File: config.mk
export PLATFORM = asap7
export DESIGN_NAME = forwarding_unit
export DESIGN_NICKNAME = d
export VERILOG_FILES = /design/src/rtl/dataflow_pkg.sv /design/src/rtl/forwarding_unit_pkg.sv /design/src/rtl/forwarding_select.sv /design/src/rtl/forwarding_unit.sv
export SDC_FILE = /design/constraint.sdc
export NUM_CORES = 1
export LEC_CHECK = 0
export BUFFER_PORTS_ARGS = -buffer_cell BUFx2_ASAP7_75t_R
export CORE_MARGIN = 2
export CORE_UTILIZATION = 50
export CORNER = TC
export DETAILED_ROUTE_END_ITERATION = 7
export PLACE_DENSITY = 0.88
export SLEW_MARGIN = 30
export SYNTH_ARGS = -nofsm -noshare
export SYNTH_HDL_FRONTEND = slang
export SYNTH_SLANG_ARGS = --single-unit
File: constraint.sdc
# times in ps, capacitances in fF
create_clock -name vclk -period 400
set_clock_uncertainty 20 [all_clocks]
set_input_delay 20 -clock vclk [all_inputs]
set_output_delay 20 -clock vclk [all_outputs]
set_load 1 [all_outputs]
File: src/rtl/dataflow_pkg.sv
// Pipeline stage identifiers shared across the core.
package dataflow_pkg;

    typedef enum logic [1:0] {
        Decode    = 2'd0,
        Execute   = 2'd1,
        Memory    = 2'd2,
        WriteBack = 2'd3
    } stages_t;

endpackage

File: src/rtl/forwarding_unit_pkg.sv
// Forwarding encodings and the stage-pair permission rule.
package forwarding_unit_pkg;
    import dataflow_pkg::*;

    localparam int unsigned FWD_W   = 2;
    localparam int unsigned COUNT_W = 32;

    typedef enum logic [1:0] {
        NoForward            = 2'd0,
        ForwardExecute       = 2'd1,
        ForwardDecode        = 2'd2,
        ForwardExecuteMemory = 2'd3
    } forwarding_type_t;

    typedef enum logic [1:0] {
        NoForwarding   = 2'd0,
        ForwardFromEx  = 2'd1,
        ForwardFromMem = 2'd2,
        ForwardFromWb  = 2'd3
    } forwarding_t;

    // Whether a consumer of the given type in stage cons may take a result from stage src.
    function automatic logic fwd_allowed(forwarding_type_t t, stages_t cons,
                                         stages_t src, logic is_rs2);
        logic exec_ok;
        exec_ok = ((cons == Decode)  && (src == WriteBack)) ||
                  ((cons == Execute) && ((src == Memory) || (src == WriteBack)));
        case (t)
            ForwardExecute:       fwd_allowed = exec_ok;
            ForwardDecode:        fwd_allowed = (cons == Decode) && (src != Decode);
            ForwardExecuteMemory: fwd_allowed = exec_ok ||
                                                ((cons == Memory) && (src == WriteBack) && is_rs2);
            default:              fwd_allowed = 1'b0;
        endcase
    endfunction

endpackage

File: src/rtl/forwarding_select.sv
// Single-operand bypass selector: youngest matching and permitted stage wins.
module forwarding_select
    import dataflow_pkg::*;
    import forwarding_unit_pkg::*;
#(
    parameter int unsigned N = 5
) (
    input  logic [N-1:0]     rs_i,
    input  logic             is_rs2_i,
    input  forwarding_type_t type_i,
    input  stages_t          stage_i,
    input  logic [N-1:0]     rd_ex_i,
    input  logic             we_ex_i,
    input  logic [N-1:0]     rd_mem_i,
    input  logic             we_mem_i,
    input  logic [N-1:0]     rd_wb_i,
    input  logic             we_wb_i,
    output forwarding_t      forward_o
);

    logic hit_ex_c;
    logic hit_mem_c;
    logic hit_wb_c;

    // A source qualifies when its destination matches, is not x0, is written, and is permitted.
    always_comb begin
        hit_ex_c  = (rs_i == rd_ex_i)  && (rd_ex_i  != '0) && we_ex_i &&
                    fwd_allowed(type_i, stage_i, Execute, is_rs2_i);
        hit_mem_c = (rs_i == rd_mem_i) && (rd_mem_i != '0) && we_mem_i &&
                    fwd_allowed(type_i, stage_i, Memory, is_rs2_i);
        hit_wb_c  = (rs_i == rd_wb_i)  && (rd_wb_i  != '0) && we_wb_i &&
                    fwd_allowed(type_i, stage_i, WriteBack, is_rs2_i);
    end

    // Priority chain EX > MEM > WB > register file.
    always_comb begin
        forward_o = NoForwarding;
        if (hit_ex_c) begin
            forward_o = ForwardFromEx;
        end else if (hit_mem_c) begin
            forward_o = ForwardFromMem;
        end else if (hit_wb_c) begin
            forward_o = ForwardFromWb;
        end
    end

endmodule

File: src/rtl/forwarding_unit.sv
// Hazard-forwarding selector for the ID/EX/MEM consumers of the pipeline.
// Optional FORWARDING_COUNTERS_EN adds forward_count, counting cycles with any active bypass.
module forwarding_unit
    import dataflow_pkg::*;
    import forwarding_unit_pkg::*;
#(
    parameter int unsigned N = 5
) (
    input  logic         clock,
    input  logic         reset_n,
    input  logic [1:0]   forwarding_type_id,
    input  logic [1:0]   forwarding_type_ex,
    input  logic [1:0]   forwarding_type_mem,
    input  logic         reg_we_ex,
    input  logic         reg_we_mem,
    input  logic         reg_we_wb,
    input  logic [N-1:0] rd_ex,
    input  logic [N-1:0] rd_mem,
    input  logic [N-1:0] rd_wb,
    input  logic [N-1:0] rs1_id,
    input  logic [N-1:0] rs2_id,
    input  logic [N-1:0] rs1_ex,
    input  logic [N-1:0] rs2_ex,
    input  logic [N-1:0] rs2_mem,
    output logic [1:0]   forward_rs1_id,
    output logic [1:0]   forward_rs2_id,
    output logic [1:0]   forward_rs1_ex,
    output logic [1:0]   forward_rs2_ex,
    output logic [1:0]   forward_rs2_mem
`ifdef FORWARDING_COUNTERS_EN
    ,
    output logic [31:0]  forward_count
`endif
);

    forwarding_type_t type_id_c;
    forwarding_type_t type_ex_c;
    forwarding_type_t type_mem_c;
    forwarding_t      fwd_rs1_id_c;
    forwarding_t      fwd_rs2_id_c;
    forwarding_t      fwd_rs1_ex_c;
    forwarding_t      fwd_rs2_ex_c;
    forwarding_t      fwd_rs2_mem_c;

    assign type_id_c  = forwarding_type_t'(forwarding_type_id);
    assign type_ex_c  = forwarding_type_t'(forwarding_type_ex);
    assign type_mem_c = forwarding_type_t'(forwarding_type_mem);

    // Decode consumers see all three older stages.
    forwarding_select #(.N(N)) u_rs1_id (
        .rs_i(rs1_id), .is_rs2_i(1'b0), .type_i(type_id_c), .stage_i(Decode),
        .rd_ex_i(rd_ex), .we_ex_i(reg_we_ex), .rd_mem_i(rd_mem), .we_mem_i(reg_we_mem),
        .rd_wb_i(rd_wb), .we_wb_i(reg_we_wb), .forward_o(fwd_rs1_id_c)
    );

    forwarding_select #(.N(N)) u_rs2_id (
        .rs_i(rs2_id), .is_rs2_i(1'b1), .type_i(type_id_c), .stage_i(Decode),
        .rd_ex_i(rd_ex), .we_ex_i(reg_we_ex), .rd_mem_i(rd_mem), .we_mem_i(reg_we_mem),
        .rd_wb_i(rd_wb), .we_wb_i(reg_we_wb), .forward_o(fwd_rs2_id_c)
    );

    // Execute consumers cannot bypass from themselves.
    forwarding_select #(.N(N)) u_rs1_ex (
        .rs_i(rs1_ex), .is_rs2_i(1'b0), .type_i(type_ex_c), .stage_i(Execute),
        .rd_ex_i(rd_ex), .we_ex_i(1'b0), .rd_mem_i(rd_mem), .we_mem_i(reg_we_mem),
        .rd_wb_i(rd_wb), .we_wb_i(reg_we_wb), .forward_o(fwd_rs1_ex_c)
    );

    forwarding_select #(.N(N)) u_rs2_ex (
        .rs_i(rs2_ex), .is_rs2_i(1'b1), .type_i(type_ex_c), .stage_i(Execute),
        .rd_ex_i(rd_ex), .we_ex_i(1'b0), .rd_mem_i(rd_mem), .we_mem_i(reg_we_mem),
        .rd_wb_i(rd_wb), .we_wb_i(reg_we_wb), .forward_o(fwd_rs2_ex_c)
    );

    // Memory-stage store data may only come from writeback.
    forwarding_select #(.N(N)) u_rs2_mem (
        .rs_i(rs2_mem), .is_rs2_i(1'b1), .type_i(type_mem_c), .stage_i(Memory),
        .rd_ex_i(rd_ex), .we_ex_i(1'b0), .rd_mem_i(rd_mem), .we_mem_i(1'b0),
        .rd_wb_i(rd_wb), .we_wb_i(reg_we_wb), .forward_o(fwd_rs2_mem_c)
    );

    assign forward_rs1_id  = FWD_W'(fwd_rs1_id_c);
    assign forward_rs2_id  = FWD_W'(fwd_rs2_id_c);
    assign forward_rs1_ex  = FWD_W'(fwd_rs1_ex_c);
    assign forward_rs2_ex  = FWD_W'(fwd_rs2_ex_c);
    assign forward_rs2_mem = FWD_W'(fwd_rs2_mem_c);

`ifdef FORWARDING_COUNTERS_EN
    logic               any_fwd_c;
    logic [COUNT_W-1:0] count_d;
    logic [COUNT_W-1:0] count_q;

    // Next count: bump on any active bypass, wrapping naturally.
    always_comb begin
        any_fwd_c = (fwd_rs1_id_c  != NoForwarding) || (fwd_rs2_id_c != NoForwarding) ||
                    (fwd_rs1_ex_c  != NoForwarding) || (fwd_rs2_ex_c != NoForwarding) ||
                    (fwd_rs2_mem_c != NoForwarding);
        count_d   = count_q + COUNT_W'(any_fwd_c);
    end

    // Statistics register, cleared asynchronously.
    always_ff @(posedge clock or negedge reset_n) begin
        if (!reset_n) begin
            count_q <= '0;
        end else begin
            count_q <= count_d;
        end
    end

    assign forward_count = count_q;
`else
    logic unused_clk_rst;
    assign unused_clk_rst = &{1'b0, clock, reset_n};
`endif

endmodule

==> key figures, run 1 <==
Clock tree
  • Post-CTS sizing: 0
  • Setup Fix Bufs, Post-CTS: 0
  • Hold buffer count at CTS: 0

Worst setup path
  • Crit-path slowest cell: OA211x2
  • Crit Path Max Fanout: 7
  • CP endpoint: forward_rs1_id[0]
  • CP most frequent cell: BUFx2
  • Crit path required time: 360 ps
  • CP startpoint kind: primary input
  • Worst setup startpoint: rd_wb[4]
  • Kind of critical path: in -> out
  • CP cell instances: BUFx2 > OR4x1 > OA21x2 > OA211x2 > AO32x1 > BUFx2
  • Crit-path max cell delay: roughly 42 ps
  • Setup crit end kind: output pin
  • Arr. time, crit path: approximately 210 ps

Yosys
  • Syn_nets: between 150 and 200
  • Share of the yosys chip area belonging to registers: 0%
  • Largest cells by area after synthesis: XNOR2x2 (64%), AND5x1 (8.5%), AND4x1 (3.7%)
  • Cell variety after synth: 18
  • Synth top area share: between 60% and 70%
  • Warnings from Yosys: 1
  • Mean area per synthesized cell: about 0.14 sq um
  • Mapped Area: 13.7 sq um
  • Mapped Cells: ~100
  • Largest area contributor in the netlist: XNOR2x2

Global route
  • Vias in the first global route: roughly 1,200
  • Global route overflow: 0
  • First-pass GRT wire length: roughly 600 microns
  • Largest net degree at the start of global routing: 8
  • GRT Total Usage: 5.29%

STA
  • Final setup TNS: 0 ps
  • Period utilization: 63.4%
  • Final Max Tran Viols: 0
  • Max Freq: about 3.9 GHz
  • Worst-Margin Slew: approximately 41 ps
  • Final setup fails: 0
  • Unrepaired setup endpoints after global routing: false
  • Endpoints failing hold: 0
  • Fin crit period: roughly 250 ps
  • Max-Slew Margin vs Limit: approximately 87%

Finish
  • N_diodes: 0
  • Seq cells: 0
  • Area growth syn-to-layout: 33.3%
  • Fillers: 121
  • Most frequent cells in the layout: BUFx2 (58), XNOR2x2 (55), AND5x1 (10)
  • Clock buffer count: 0
  • Sequential cell area: 0 sq um
  • Final Net Count: 205
  • Final instance area: around 18 sq um
  • Share of cells above drive strength 1: between 80 and 90%
  • Commonest non-fill, non-tap cell in the layout: BUFx2
  • Fin util: between 70% and 80%

Die
  • Placeable Area: between 20 and 25 sq um
  • IO Pins: a little over 60
  • Die area: about 85 sq um
  • Initial core utilization: between 50% and 60%
  • Num rows: 18
  • Die H: 9.23 microns
  • Die width: a little over 9 microns

Placed design
  • Final RePlAce weighted congestion: approximately 0.47
  • Cell area after placement: between 15 and 20 sq um
  • Input/output buffers: just under 60
  • Post-DP HPWL: between 300 and 400 microns

Power
  • Clk pwr share: 0%
  • Internal: 0.0287 mW
  • Seq pwr share: 0%
  • Net Sw Power: around 0.016 mW
  • Net Sw Frac: between 30% and 40%
  • Maximum vdd drop: approximately 950 uV
  • Pwr/cell area: around 2400 mW/mm^2
  • Comb pwr share: between 90% and 100%
  • Pleak: 14.6 nW

Route
  • WL final: between 400 and 500 microns
  • DRT Pass-1 Iters: 1
  • Starting DRT DRC Count: 0
  • Detail Route Antenna Nets: 0
  • Via count: 1,265
  • Avg WL per Cell: 2.15 microns
  • DRC: 0
  • Via density: between 6 and 7

Outcome
  • Outcome: finished, final reports clean

Hold path
  • Worst Min Path Start: forwarding_type_ex[0]
  • Hold Path Class: in -> out

Flow run
  • Max-cap violation count: 0
-- cell usage after synthesis, drive strengths merged --
cell,count
XNOR2,55
AND5,10
BUF,7
AND4,5
NAND2,5
AND2,3
AO32,3
OA21,3
AND3,2
OA211,2
OR5,2
AO22,1
INV,1
NAND3,1
OR4,1
-- cell type report --
type                            count  area (sq um)  share of cell area, %
Multi-Input combinational cell     93          12.9                   70.8
Timing Repair Buffer               58          4.23                   23.2
Inverter                            1        0.0437                  0.240
Tap cell                           36          1.05                   5.76
-- metal layers --
metal / up-vias / GRT usage (%) / routed length (microns)
M7: - / 0 / 0
M6: 0 / 0 / 0
M5: 0 / 3.04 / 45
M4: 41 / 1.45 / 38
M3: 105 / 11.3 / 196
M2: 652 / 9.77 / 125
M1: 467 / - / -
-- cell families (layout without fill, tap and decap cells) --
group	Yosys count	in the layout	synth area share [%]
and+or+nand+nor	29	29	22.3
xor gates and xnor gates	55	55	64.5
buffers and inverters	8	59	5.65
AOI/OAI and AO/OA	9	9	7.57
-- critical path, delay by kind of cell --
| family | cells | cell delay (ps) |
|---|---|---|
| compound gates | 3 | 105 |
| buf+inv | 2 | 46 |
| simple gates | 1 | 41 |
-- worst min-delay path by stage --
stage	endpoint	slack, ps	cells after the start
2_1_floorplan	forward_rs1_ex[0]	33	1
3_3_place_gp	forward_rs2_ex[0]	73	3
3_5_place_dp	forward_rs2_ex[0]	73	3
4_1_cts	forward_rs2_ex[0]	73	3
5_1_grt	forward_rs2_mem[1]	75	3
6_report	forward_rs2_ex[0]	73	3
-- per-stage QoR --
stage | hold slack [ps] | power (mW) | setup slack, ps | cells
2_1_floorplan | 33.2 | 0.0307 | 186 | 101
3_3_place_gp | 72.7 | 0.0432 | 149 | 188
3_5_place_dp | 73.2 | 0.0442 | 147 | 188
4_1_cts | 73.3 | 0.0443 | 147 | 188
5_1_grt | 75.2 | 0.0457 | 143 | 188
6_report | 73.1 | 0.0443 | 147 | 188
-- power by group through the flow --
stage | combinational, mW | clock, mW | sequential, mW
after floorplan | 0.0307 | 0 | 0
after global placement | 0.0432 | 0 | 0
after detailed placement | 0.0442 | 0 | 0
after CTS | 0.0443 | 0 | 0
after global routing | 0.0457 | 0 | 0
final | 0.0443 | 0 | 0
No activity file was read; power rests on OpenSTA's default activity.
==> run 2, diff against run 1 <==
Settings changed: CORE_UTILIZATION 50 to 48, PLACE_DENSITY 0.88 to 0.85.
Clock period 400 ps to 243 ps, I/O delays scaled along.
==> run 2 against run 1 <==
  * Sequential share of layout area unchanged
  * Sequential cell count unchanged
  * Setup slack got worse by 130 ps
  * Via count fell by 6.8%
  * Global-route usage barely moved
  * Non-clock buffer count up 3
  * Count of clock-buffer cells in the layout stayed put
  * Die area increased by 2.4%
  * Core utilization shrank 4.1 points
  * Wire length down 0.49%
  * Critical path type unchanged
  * Largest cell class unchanged
  * Critical path depth stayed put
==> key figures, run 2 (synthesis gave the netlist of run 1 again) <==
Die
  • Die area: 87.2 sq um (+2.4%)
  • Num rows: 19 (+1)
  • Initial core utilization: 50.9% (-4.0 points)
  • Die H: 9.34 microns (+1.2%)
  • IO Pins: 61 (unchanged)
  • Placeable Area: 26.9 sq um (+7.8%)
  • Die width: 9.34 microns (+1.2%)

Route
  • Starting DRT DRC Count: 12 (+12)
  • WL final: 403 microns (-0.49%)
  • DR WL M3: 161 microns (-18%)
  • WL M2: 142 microns (+14%)
  • DRC: 0 (unchanged)
  • Detail Route Antenna Nets: 0 (unchanged)
  • M4 Routed Length: 59 microns (+55%)
  • Via count: 1,179 (-6.8%)
  • Via density: 6.11 (-9.2%)
  • Avg WL per Cell: 2.09 microns (-3.1%)
  • DRT Pass-1 Iters: 3 (+2)

Finish
  • Area growth syn-to-layout: 35.6%
  • Fillers: 151 (+25%)
  • Commonest non-fill, non-tap cell in the layout: BUFx2
  • Sequential cell area: 0 sq um (unchanged)
  • N_diodes: 0 (unchanged)
  • Final instance area: 18.5 sq um (+1.8%)
  • Most frequent cells in the layout: BUFx2 (58), XNOR2x2 (55), AND5x1 (10)
  • Final Net Count: 208 (+1.5%)
  • Seq cells: 0 (unchanged)
  • Clock buffer count: 0 (unchanged)
  • Share of cells above drive strength 1: 80.6% (+0.38 points)

Hold path
  • Worst Min Path Start: forwarding_type_ex[0]
  • Worst Hold Depth: 3 (unchanged)
  • Hold Path Class: in -> out

STA
  • Max Freq: 4.39 GHz
  • Period utilization: a little over nine tenths
  • Unrepaired setup endpoints after global routing: false
  • Fin crit period: ~230 ps
  • Worst-Margin Slew: 41.1 ps (-0.419 ps)
  • Final setup TNS: 0 ps (unchanged)
  • Endpoints failing hold: 0 (unchanged)
  • Final setup fails: 0 (unchanged)
  • Max-Slew Margin vs Limit: 87.2% (+0.13 points)
  • Final Max Tran Viols: 0 (unchanged)

Global route
  • Largest net degree at the start of global routing: 7 (-1)
  • GRT Total Usage: 5.31% (+0.015 points)
  • Global route overflow: 0 (unchanged)
  • Vias in the first global route: 1,165 (-1.8%)
  • First-pass GRT wire length: 611 microns (+1.2%)

Clock tree
  • Setup Fix Bufs, Post-CTS: 0 (unchanged)
  • Post-CTS sizing: 0 (unchanged)
  • Hold buffer count at CTS: 0 (unchanged)

Power
  • Pwr/cell area: 3980 mW/mm^2 (+64%)
  • Maximum vdd drop: 1870 uV (+97%)
  • Total power: 0.0739 mW (+67%)
  • Pleak: 14.9 nW (+2.1%)

Placed design
  • Cell area after placement: 18.5 sq um (+1.8%)
  • Post-DP HPWL: 375 microns (+2.1%)
  • Final RePlAce weighted congestion: 0.501 (+5.8%)
  • Input/output buffers: 58 (unchanged)

Worst setup path
  • Worst setup startpoint: rd_wb[3]
  • CP most frequent cell: BUFx2
  • Crit-path slowest cell: OR4x1
  • Setup crit end kind: output pin
  • Arr. time, crit path: 196 ps (-18 ps)
  • Crit-path max cell delay: 40 ps (-2 ps)
  • Crit path required time: 211 ps (-149 ps)
  • CP cell instances: BUFx2 > OR4x1 > OA21x2 > OA211x2 > AO32x1 > BUFx2
  • Kind of critical path: in -> out
  • Crit Path Max Fanout: 6 (-1)
  • CP startpoint kind: primary input

Flow run
  • Max-cap violation count: 0 (unchanged)

Outcome
  • Outcome: finished, final reports clean
run 2: power by group:
part	switching [mW]	internal, mW
Sequential	0	0
Combinational	0.0257	0.0482
Clock	0	0
Total	0.0257	0.0482
run 2: through the flow:
step / utilization [%] / std cells / setup slack, ps / hold slack [ps]
2_1_floorplan: - / 101 / 44.7 / 17.5
3_3_place_gp: 69.0 / 193 / 17.4 / 57.3
3_5_place_dp: 69.0 / 193 / 14.3 / 57.6
4_1_cts: 69.0 / 193 / 14.3 / 57.7
5_1_grt: 69.0 / 193 / 11.5 / 59.9
6_report: 69.0 / 193 / 15.1 / 57.6
run 2: per-layer routing:
layer | vias up | share of wire (%) | track usage (%)
M1 | 472 | - | -
M2 | 581 | 35 | 10.9
M3 | 92 | 40 | 9.70
M4 | 34 | 15 | 3.01
M5 | 0 | 9.7 | 2.43
M6 | 0 | 0 | 0
M7 | - | 0 | 0
run 2: critical path, delay by kind of cell:
family / cells / cell delay (ps)
AO/OA/AOI/OAI: 3 / 96
buffers and inverters: 2 / 47
AND/OR/NAND/NOR: 1 / 40
run 2: cell type report:
type | instances | area, sq um | share of cell area [%]
timing repair buffer | 61 | 4.49 | 24.2
inverter | 1 | 0.0437 | 0.236
tap | 38 | 1.11 | 5.97
multi-input combinational | 93 | 12.9 | 69.6
run 2: final timing paths:
check,end
max,forward_rs1_id[0]
min,forward_rs2_ex[0]
==> run 3, diff against run 2 <==
Settings changed: BUFFER_PORTS_ARGS -buffer_cell BUFx2_ASAP7_75t_R to -buffer_cell BUFx4_ASAP7_75t_R.
==> run 3 against run 2 <==
  * Wire length grew 4.2%
  * Count of clock-buffer cells in the layout is the same
  * Critical path depth is the same
  * Cell count shrank 0.52%
  * Worst hold slack gained 12 ps
  * Total power grew 11%
  * Core utilization grew 6.0 points
  * Non-clock buffer count shrank 1
  * First-iteration DRC count grew 110%
  * Setup slack lost 8.1 ps
  * Critical path type unchanged
  * Highest routed layer unchanged
==> key figures, run 3 (synthesis gave the netlist of run 1 again) <==
Worst setup path
  • CP startpoint kind: primary input
  • Crit path required time: 211 ps (about the same)
  • Worst Path Buf+Inv: 2 (unchanged)
  • Crit Path Max Fanout: 6 (unchanged)
  • Kind of critical path: in -> out
  • Worst path depth: 6 (unchanged)
  • Crit-path max cell delay: 39 ps (about the same)
  • Arr. time, crit path: 204 ps (+8 ps)
  • Setup crit end kind: output pin
  • CP cell instances: BUFx4 > OR4x1 > OA21x2 > OA211x2 > AO32x1 > BUFx4
  • CP most frequent cell: BUFx4
  • CP delay by family, top: compound AO/OA/AOI/OAI gates
  • Crit-path slowest cell: OR4x1

STA
  • Max-Slew Margin vs Limit: 87.2% (about the same)
  • Final Max Tran Viols: 0 (unchanged)
  • Final setup fails: 0 (unchanged)
  • Max Freq: 4.24 GHz (-3.4%)
  • Final setup TNS: 0 ps (unchanged)
  • Unrepaired setup endpoints after global routing: false
  • Period utilization: 97.1% (+3.3 points)
  • Endpoints failing hold: 0 (unchanged)
  • Fin crit period: 236 ps (+8.13 ps)
  • Worst-Margin Slew: 40.8 ps (-0.218 ps)

Finish
  • Fin util: 75.0% (+6.0 points)
  • Most frequent cells in the layout: BUFx4 (58), XNOR2x2 (55), AND5x1 (10)
  • N_diodes: 0 (unchanged)
  • Area growth syn-to-layout: 47.3%
  • Final instance area: 20.1 sq um (+8.6%)
  • Multi-input gate area: 12.9 sq um (unchanged)
  • Sequential cell area: 0 sq um (unchanged)
  • Final Net Count: 207 (-0.48%)
  • Seq cells: 0 (unchanged)
  • Commonest non-fill, non-tap cell in the layout: BUFx4
  • Share of cells above drive strength 1: 80.5% (-0.13 points)
  • Clock buffer count: 0 (unchanged)
  • Fillers: 159 (+5.3%)

Power
  • Pwr/cell area: 4060 mW/mm^2 (+1.8%)
  • Pleak: 18.2 nW (+22%)
  • Maximum vdd drop: 1910 uV (+1.9%)

Global route
  • Vias in the first global route: 1,207 (+3.6%)
  • GRT Total Usage: 5.60% (+0.29 points)
  • Global route overflow: 0 (unchanged)
  • First-pass GRT wire length: 644 microns (+5.4%)
  • Largest net degree at the start of global routing: 7 (unchanged)

Die
  • Die H: 9.34 microns (unchanged)
  • IO Pins: 61 (unchanged)
  • Die area: 87.2 sq um (unchanged)
  • Num rows: 19 (unchanged)
  • Die width: 9.34 microns (unchanged)
  • Placeable Area: 26.9 sq um (unchanged)
  • Initial core utilization: 50.9% (unchanged)

Hold path
  • Worst Hold Depth: 3 (unchanged)
  • Hold Path Class: in -> out

Route
  • WL M2: 135 microns (-4.9%)
  • DR WL M3: 171 microns (+6.2%)
  • Max Used Layer: M5
  • WL final: 420 microns (+4.2%)
  • Via count: 1,222 (+3.6%)
  • Via density: 6.36 (+4.2%)
  • DRC: 0 (unchanged)
  • Detail Route Antenna Nets: 0 (unchanged)
  • Starting DRT DRC Count: 25 (+13)
  • DRT Pass-1 Iters: 2 (-1)
  • Avg WL per Cell: 2.19 microns (+4.8%)
  • M4 Routed Length: 70 microns (+19%)

Outcome
  • Outcome: finished, final reports clean

Placed design
  • Final RePlAce weighted congestion: 0.508 (+1.4%)
  • Cell area after placement: 20.1 sq um (+8.6%)
  • Input/output buffers: 58 (unchanged)
  • Post-DP HPWL: 389 microns (+3.8%)

Clock tree
  • Hold buffer count at CTS: 0 (unchanged)
  • Setup Fix Bufs, Post-CTS: 0 (unchanged)
  • Post-CTS sizing: 0 (unchanged)

Flow run
  • Max-cap violation count: 0 (unchanged)
## run 3: cell type report
type               count  area share, %
inverters              1          0.217
multi-input cells     93           64.0
well taps             38           5.50
repair buffers        60           30.2
## run 3: per-layer routing
metal  GRT usage (%)  vias to the layer above
M7                 0                        -
M6                 0                        0
M5              2.72                        0
M4              3.88                       36
M3              10.5                       88
M2              10.5                      628
M1                 -                      470
## run 3: final timing paths
kind                   from           endpoint  slack, ps
max                rd_wb[4]  forward_rs1_id[0]          7
min   forwarding_type_ex[0]  forward_rs1_ex[0]         69
## run 3: where the power goes
group,switching (mW),leakage [nW],total [mW],internal (mW)
clock,0,0,0,0
combinational,0.0258,18.2,0.0817,0.0560
sequential,0,0,0,0
total,0.0258,18.2,0.0817,0.0560
## run 3: stage by stage
| step | total power, mW | std cells | setup WS (ps) | hold slack [ps] |
|---|---|---|---|---|
| floorplan | 0.0505 | 101 | 44.7 | 17.5 |
| global placement | 0.0804 | 192 | 9.28 | 68.8 |
| detailed placement | 0.0817 | 192 | 6.35 | 69.1 |
| CTS | 0.0818 | 192 | 6.35 | 69.2 |
| global route | 0.0843 | 192 | 2.89 | 70.5 |
| finish | 0.0817 | 192 | 6.96 | 69.3 |
